==> config.mk <==
export PLATFORM = ihp-sg13g2
export DESIGN_NAME = lin_rec_gen
export DESIGN_NICKNAME = d
export VERILOG_FILES = /design/src/rtl/lin_rec_pkg.sv /design/src/rtl/lin_rec_gen_step.sv /design/src/rtl/lin_rec_gen.sv
export SDC_FILE = /design/constraint.sdc
export NUM_CORES = 2
export LEC_CHECK = 0
export ABC_AREA = 1
export BUFFER_PORTS_ARGS = -buffer_cell sg13g2_buf_2
export CORE_MARGIN = 20
export CORE_UTILIZATION = 50
export DETAILED_ROUTE_END_ITERATION = 6
export GPL_TIMING_DRIVEN = 0
export PLACE_DENSITY = 0.7
export SKIP_LAST_GASP = 1
export SLEW_MARGIN = 30
export SYNTH_ARGS = -nofsm -noshare
export SYNTH_HDL_FRONTEND = slang
export SYNTH_SLANG_ARGS = --single-unit
export TNS_END_PERCENT = 5
==> constraint.sdc <==
create_clock -name __clock -period 3.6 [get_ports __clock]
set_input_delay 0.36 -clock __clock [delete_from_list [all_inputs] [get_ports __clock]]
set_output_delay 0.36 -clock __clock [all_outputs]
set_load 0.1 [all_outputs]
==> src/rtl/lin_rec_pkg.sv <==
// Shared types and helpers for the order-2 linear recurrence generator.
//   state_t      : generator FSM states
//   full_width() : bit width of the full-precision sum of two products
//   sat_trunc()  : reduces a full-precision signed sum to a WIDTH-bit term,
//                  returning {ovf, value}; value lives in the low WIDTH bits
package lin_rec_pkg;

   typedef enum logic [1:0] {IDLE, RUN, DONE} state_t;

   // Upper bounds supported by sat_trunc; instances use WIDTH <= MAX_W, CW <= MAX_CW.
   localparam int unsigned MAX_W    = 64;
   localparam int unsigned MAX_CW   = 16;
   localparam int unsigned FULL_MAX = MAX_W + MAX_CW + 1;

   localparam logic signed [FULL_MAX-1:0] FULL_ONE = {{(FULL_MAX-1){1'b0}}, 1'b1};

   function automatic int unsigned full_width(input int unsigned width, input int unsigned cw);
      return width + cw + 1;
   endfunction

   function automatic logic [MAX_W:0] sat_trunc(input logic signed [FULL_MAX-1:0] full,
                                                input int unsigned             width,
                                                input logic                    saturate);
      logic signed [FULL_MAX-1:0] hi;
      logic signed [FULL_MAX-1:0] lo;
      logic                       ovf;
      logic [MAX_W-1:0]           val;
      hi  = (FULL_ONE <<< (width - 1)) - FULL_ONE;
      lo  = ~hi;  // -hi-1, the most negative WIDTH-bit value
      ovf = (full > hi) || (full < lo);
      if (saturate && ovf) begin
         val = full[FULL_MAX-1] ? lo[MAX_W-1:0] : hi[MAX_W-1:0];
      end else begin
         val = full[MAX_W-1:0];
      end
      return {ovf, val};
   endfunction

endpackage

==> src/rtl/lin_rec_gen_step.sv <==
// Combinational recurrence step: next = coef_1*b + coef_0*a, reduced to WIDTH bits.
//   a, b           in   WIDTH  x[k], x[k+1] (signed)
//   coef_0, coef_1 in   CW     weights of a and b (signed)
//   next           out  WIDTH  x[k+2] after wrap/saturate
//   ovf            out  1      full-precision result was outside signed WIDTH range
module lin_rec_step
   import lin_rec_pkg::*;
#(
   parameter int unsigned WIDTH    = 32,
   parameter int unsigned CW       = 8,
   parameter int unsigned SATURATE = 0
) (
   input  logic [WIDTH-1:0] a,
   input  logic [WIDTH-1:0] b,
   input  logic [CW-1:0]    coef_0,
   input  logic [CW-1:0]    coef_1,
   output logic [WIDTH-1:0] next,
   output logic             ovf
);

   localparam int unsigned FW = full_width(WIDTH, CW);

   logic signed [FW-1:0] full;
   logic [MAX_W:0]       sat_res;

   always_comb begin
      full    = FW'($signed(coef_1)) * FW'($signed(b)) + FW'($signed(coef_0)) * FW'($signed(a));
      sat_res = sat_trunc(FULL_MAX'(full), WIDTH, SATURATE != 0);
      next    = sat_res[WIDTH-1:0];
      ovf     = sat_res[MAX_W];
   end

   if (WIDTH < MAX_W) begin : g_hi
      logic unused_hi;
      assign unused_hi = ^sat_res[MAX_W-1:WIDTH];
   end

endmodule

==> src/rtl/lin_rec_gen.sv <==
// Streams the first n terms of x[k+2] = coef_1*x[k+1] + coef_0*x[k] from seeds.
//   __clock, __reset_n      clock / synchronous active-low reset
//   __start                 load inputs and begin a run (IDLE/DONE only)
//   __ready                 consumer accepts __output_0 this cycle
//   n, seed_a, seed_b       term count, x[0], x[1] (signed, WIDTH)
//   coef_0, coef_1          weights of x[k], x[k+1] (signed, CW)
//   __valid, __output_0     presented term x[__index]
//   __index                 index of presented term
//   __done                  all terms transferred
//   __overflow              sticky: an emitted term overflowed this run
module lin_rec_gen
   import lin_rec_pkg::*;
#(
   parameter int unsigned WIDTH    = 32,
   parameter int unsigned CW       = 8,
   parameter int unsigned SATURATE = 0
) (
   input  logic             __clock,
   input  logic             __reset_n,
   input  logic             __start,
   input  logic             __ready,
   input  logic [WIDTH-1:0] n,
   input  logic [WIDTH-1:0] seed_a,
   input  logic [WIDTH-1:0] seed_b,
   input  logic [CW-1:0]    coef_0,
   input  logic [CW-1:0]    coef_1,
   output logic             __valid,
   output logic [WIDTH-1:0] __output_0,
   output logic [WIDTH-1:0] __index,
   output logic             __done,
   output logic             __overflow
);

   state_t           state, state_nxt;
   logic [WIDTH-1:0] a_q, b_q, index_q, rem_q;
   logic             a_ovf_q, b_ovf_q, overflow_q;
   logic [CW-1:0]    c0_q, c1_q;
   logic [WIDTH-1:0] step_val;
   logic             step_ovf;
   logic             load, xfer, last, n_pos;

   lin_rec_step #(.WIDTH(WIDTH), .CW(CW), .SATURATE(SATURATE)) u_step (
      .a      (a_q),
      .b      (b_q),
      .coef_0 (c0_q),
      .coef_1 (c1_q),
      .next   (step_val),
      .ovf    (step_ovf)
   );

   always_comb begin
      n_pos     = !n[WIDTH-1] && (n != '0);
      __valid   = (state == RUN);
      __done    = (state == DONE);
      xfer      = __valid && __ready;
      last      = (rem_q == WIDTH'(1));
      load      = __start && (state != RUN);
      state_nxt = state;
      unique case (state)
         IDLE, DONE: if (__start) state_nxt = n_pos ? RUN : DONE;
         RUN:        if (xfer && last) state_nxt = DONE;
         default:    state_nxt = IDLE;
      endcase
   end

   always_ff @(posedge __clock) begin
      if (!__reset_n) state <= IDLE;
      else            state <= state_nxt;
   end

   always_ff @(posedge __clock) begin
      if (!__reset_n) begin
         a_q        <= '0;
         b_q        <= '0;
         a_ovf_q    <= 1'b0;
         b_ovf_q    <= 1'b0;
         index_q    <= '0;
         rem_q      <= '0;
         overflow_q <= 1'b0;
         c0_q       <= '0;
         c1_q       <= '0;
      end else if (load) begin
         a_q        <= seed_a;
         b_q        <= seed_b;
         a_ovf_q    <= 1'b0;
         b_ovf_q    <= 1'b0;
         index_q    <= '0;
         rem_q      <= n;
         overflow_q <= 1'b0;
         c0_q       <= coef_0;
         c1_q       <= coef_1;
      end else if (xfer) begin
         a_q     <= b_q;
         a_ovf_q <= b_ovf_q;
         b_q     <= step_val;
         b_ovf_q <= step_ovf;
         index_q <= index_q + WIDTH'(1);
         rem_q   <= rem_q - WIDTH'(1);
         // the term shifted in by the final transfer is never presented
         if (b_ovf_q && !last) overflow_q <= 1'b1;
      end
   end

   assign __output_0 = a_q;
   assign __index    = index_q;
   assign __overflow = overflow_q;

endmodule

==> impl_metrics.py <==
metrics = {
    "global_routing": {
        "grtUsageTotal": 0.1270,
        "grt_pass1_vias": 27570,
        "grt_first_pass_wirelength_mm": 187.1,
        "gr-total-overflow": 0,
        "grt_start_max_net_pins": 17,
        "antenna_found_initial": 0,
    },
    "routing": {
        "drc_errors": 0,
        "drt_iter0_drc": 1702,
        "wl_per_cell_um": 24.51,
        "drtPass1Iterations": 5,
        "vias_per_cell": 5.623,
        "wl_metal4_mm": 7.103,
        "via_count": 29660,
        "routedLengthmetal2_mm": 61.07,
        "routed-wl-metal3_mm": 60.78,
        "ant_nets": 0,
        "drt-total-wl_mm": 129.3,
    },
    "yosys": {
        "ys_seq_area_frac": 0.1467,
        "syn_area_per_cell_um2": 11.05,
        "syn_inst": 4470,
        "synth.area.top_cells": "dfrbpq_1, xor2_1, xnor2_1",
        "synth_comb_area_leader": "simple AND/OR/NAND/NOR gates",
        "synth_warnings": 1,
        "synth_compound_area_frac": 0.1607,
        "synth-xor-area-share": 0.2665,
        "synth.top_cell.area_share": 0.1467,
        "synthDistinctLibCells": 37,
        "synth_mux_area_frac": 0,
        "syn-cell-area_mm2": 0.04941,
        "synth-simple-area-share": 0.3270,
        "synth_top_area_cell": "dfrbpq_1",
        "ys_ff_latch": 148,
    },
    "critical_path": {
        "cp.required_ps": 3770,
        "cpMaxStageDelayCell": "dfrbpq_2",
        "start_kind": "flop",
        "cp-end-kind": "flop",
        "arrival_ps": 5230,
        "rrSetupSlack_ps": -1470,
        "cpPeakStageDelay_ps": 190,
        "path_class": "reg2reg",
        "crit_family": "buffers and inverters",
        "crit_top_cell": "buf_1",
        "path_buf_inv": 40,
        "crit_fanout": 8,
    },
    "clock_tree": {
        "path_clk_slew_ps": 30,
        "clock-sinks": 148,
        "cts_root_buf": "buf_16",
        "tritoncts": "built",
        "cts_hold_buf": 0,
        "clk_path_buf_depth": 3,
        "numCtsBuffers": 49,
        "clock_latency_ps": 310,
        "cts-htree-levels": 5,
    },
    "power_and_ir_drop": {
        "ir_drop_mv": 27.22,
        "cellLeakagePower_nw": 2718,
        "powerDensity_mw_per_mm2": 216.8,
        "power_mw": 12.65,
    },
    "die": {
        "taps": 0,
        "ios": 183,
        "row_count": 82,
        "core_mm2": 0.09730,
        "die_h_um": 354.4,
        "initial_utilization": 0.5078,
        "die-area_mm2": 0.1256,
        "die_x_um": 354.4,
    },
    "placement": {
        "gp_congestion": 0.5695,
        "post-dp-hpwl_mm": 107.2,
        "io_buffers": 181,
    },
    "sta": {
        "setup_viol": 21,
        "clock_skew_ps": 19.54,
        "final.min_clock_period_ps": 5068,
        "worst_pin_slew_ps": 428.6,
        "hold_violations": 0,
        "fmax_mhz": 197.3,
        "slew_headroom": 0.8291,
        "drv_slew": 0,
        "fin_ws_ps": -1468,
        "post-route-period-util": 1.408,
        "drv_fanout": 1,
        "rsz0062_at_grt": "yes",
    },
    "finish": {
        "nets": 5381,
        "syn_to_final_growth_pct": 18.13,
        "drive_gt1_frac": 0.1333,
        "finalCoreUtilization": 0.5998,
        "diodes": 0,
    },
    "run_status": {
        "status": "finished, violations left",
        "failed_checks": "fanout limit, setup timing",
    },
    "worst_hold_path": {
        "min_path_type": "in2reg",
    },
    "job": {
        "drv_cap": 0,
    },
}
==> repair_timing <==
action | CTS | global route
endpoints found under the setup margin | 22 | 32
hold endpoints to repair | 0 | 0
setup buffers | 79 | 184
pin swaps | 39 | 176
gates resized for setup | 44 | 157
==> final cells by class <==
type,instances,area (µm²)
buffer,213,2364
clock buffer,49,2223
clock inverter,12,65.32
fill,5685,38940
inverter,422,2413
multi-input combinational,3680,37630
sequential,148,7294
tie,148,1074
timing repair buffer,603,5298
==> layer usage <==
metal,part of all wire,global-route usage
Metal5,0.0025,0.0004577
Metal2,0.47,0.2844
Metal3,0.47,0.2253
Metal4,0.055,0.003267
==> kinds of logic (layout without fill, tap and decap cells) <==
family / count (synthesis) / count (layout)
other: 1 / 148
AOI/OAI and AO/OA: 791 / 791
DFF: 148 / 148
buffers and inverters: 641 / 1299
and+or+nand+nor: 1982 / 1982
xor gates and xnor gates: 907 / 907
==> stage by stage <==
step | std cells | TNS [ps] | hold WS (ps) | instance area, µm² | worst slack (ps)
finish | 5275 | -9753 | 253.8 | 58370 | -1468
global route | 5275 | -18950 | 185.1 | 58370 | -1792
CTS | 5107 | -8753 | 174.4 | 56440 | -1260
detailed placement | 4967 | -12740 | 283.1 | 53470 | -1777
global placement | 4798 | -4533 | 281.9 | 52240 | -1174
floorplan | 4617 | -1964 | 278.4 | 50600 | -441.3
==> worst reg2reg max path, delay by kind of cell, from the launching register on <==
kind | cells | stage delay [ps]
buffers and inverters | 40 | 3100
and+or+nand+nor | 16 | 1280
AOI/OAI and AO/OA | 3 | 240
DFF | 1 | 190
xor gates and xnor gates | 1 | 150
==> synth_stat cells <==
cell	n
inv_4	2
nand4_1	6
a21oi_1	377
or2_1	16
a22oi_1	68
buf_8	30
and2_1	145
dfrbpq_1	148
nand3b_1	3
inv_8	2
tiehi	1
xor2_1	489
or3_1	1
buf_2	29
nand2_1	829
a21oi_2	13
a221oi_1	9
nand2_2	132
inv_1	383
buf_16	7
nor2b_1	106
nor2_2	13
a21o_1	144
xnor2_1	418
buf_1	140
buf_4	13
and3_1	1
or4_1	2
o21ai_1	180
nor2b_2	4
nand2b_1	148
nor2_1	376
inv_2	35
nor4_1	9
nand3_1	123
nor3_1	63
nand2b_2	5
==> state kept, by name, indices dropped and copies added (netlist names) <==
register and count:
c1_q 8, rem_q 32, __output_0 32, c0_q 8, __overflow 1, b_ovf_q 1
__index 32, state 2, b_q 32
==> layout by cell type (no fill, tap or decap), types with 25 or more instances in the layout <==
cell type,count
a21o_1,144
a21oi_1,365
a21oi_2,25
a22oi_1,68
and2_1,144
buf_1,497
buf_16,59
buf_2,239
buf_8,46
dfrbpq_1,124
inv_1,386
inv_2,44
nand2_1,763
nand2_2,198
nand2b_1,148
nand3_1,123
nor2_1,365
nor2b_1,101
nor3_1,62
o21ai_1,180
tiehi,148
xnor2_1,418
xor2_1,489
==> power by group <==
| part | switching (mW) | internal, mW |
|---|---|---|
| combinational | 4.29 | 3.11 |
| clock | 0.786 | 1.98 |
| sequential | 0.0470 | 2.44 |
| total | 5.12 | 7.53 |
==> final timing paths <==
check                 from  cells past startpoint          to
max reg2reg  __output_0[5]                     60      b_q[6]
min                   n[0]                      3    rem_q[0]
max          __output_0[5]                     60      b_q[6]
min reg2reg     __overflow                      2  __overflow
No activity file was read; power rests on OpenSTA's default activity.
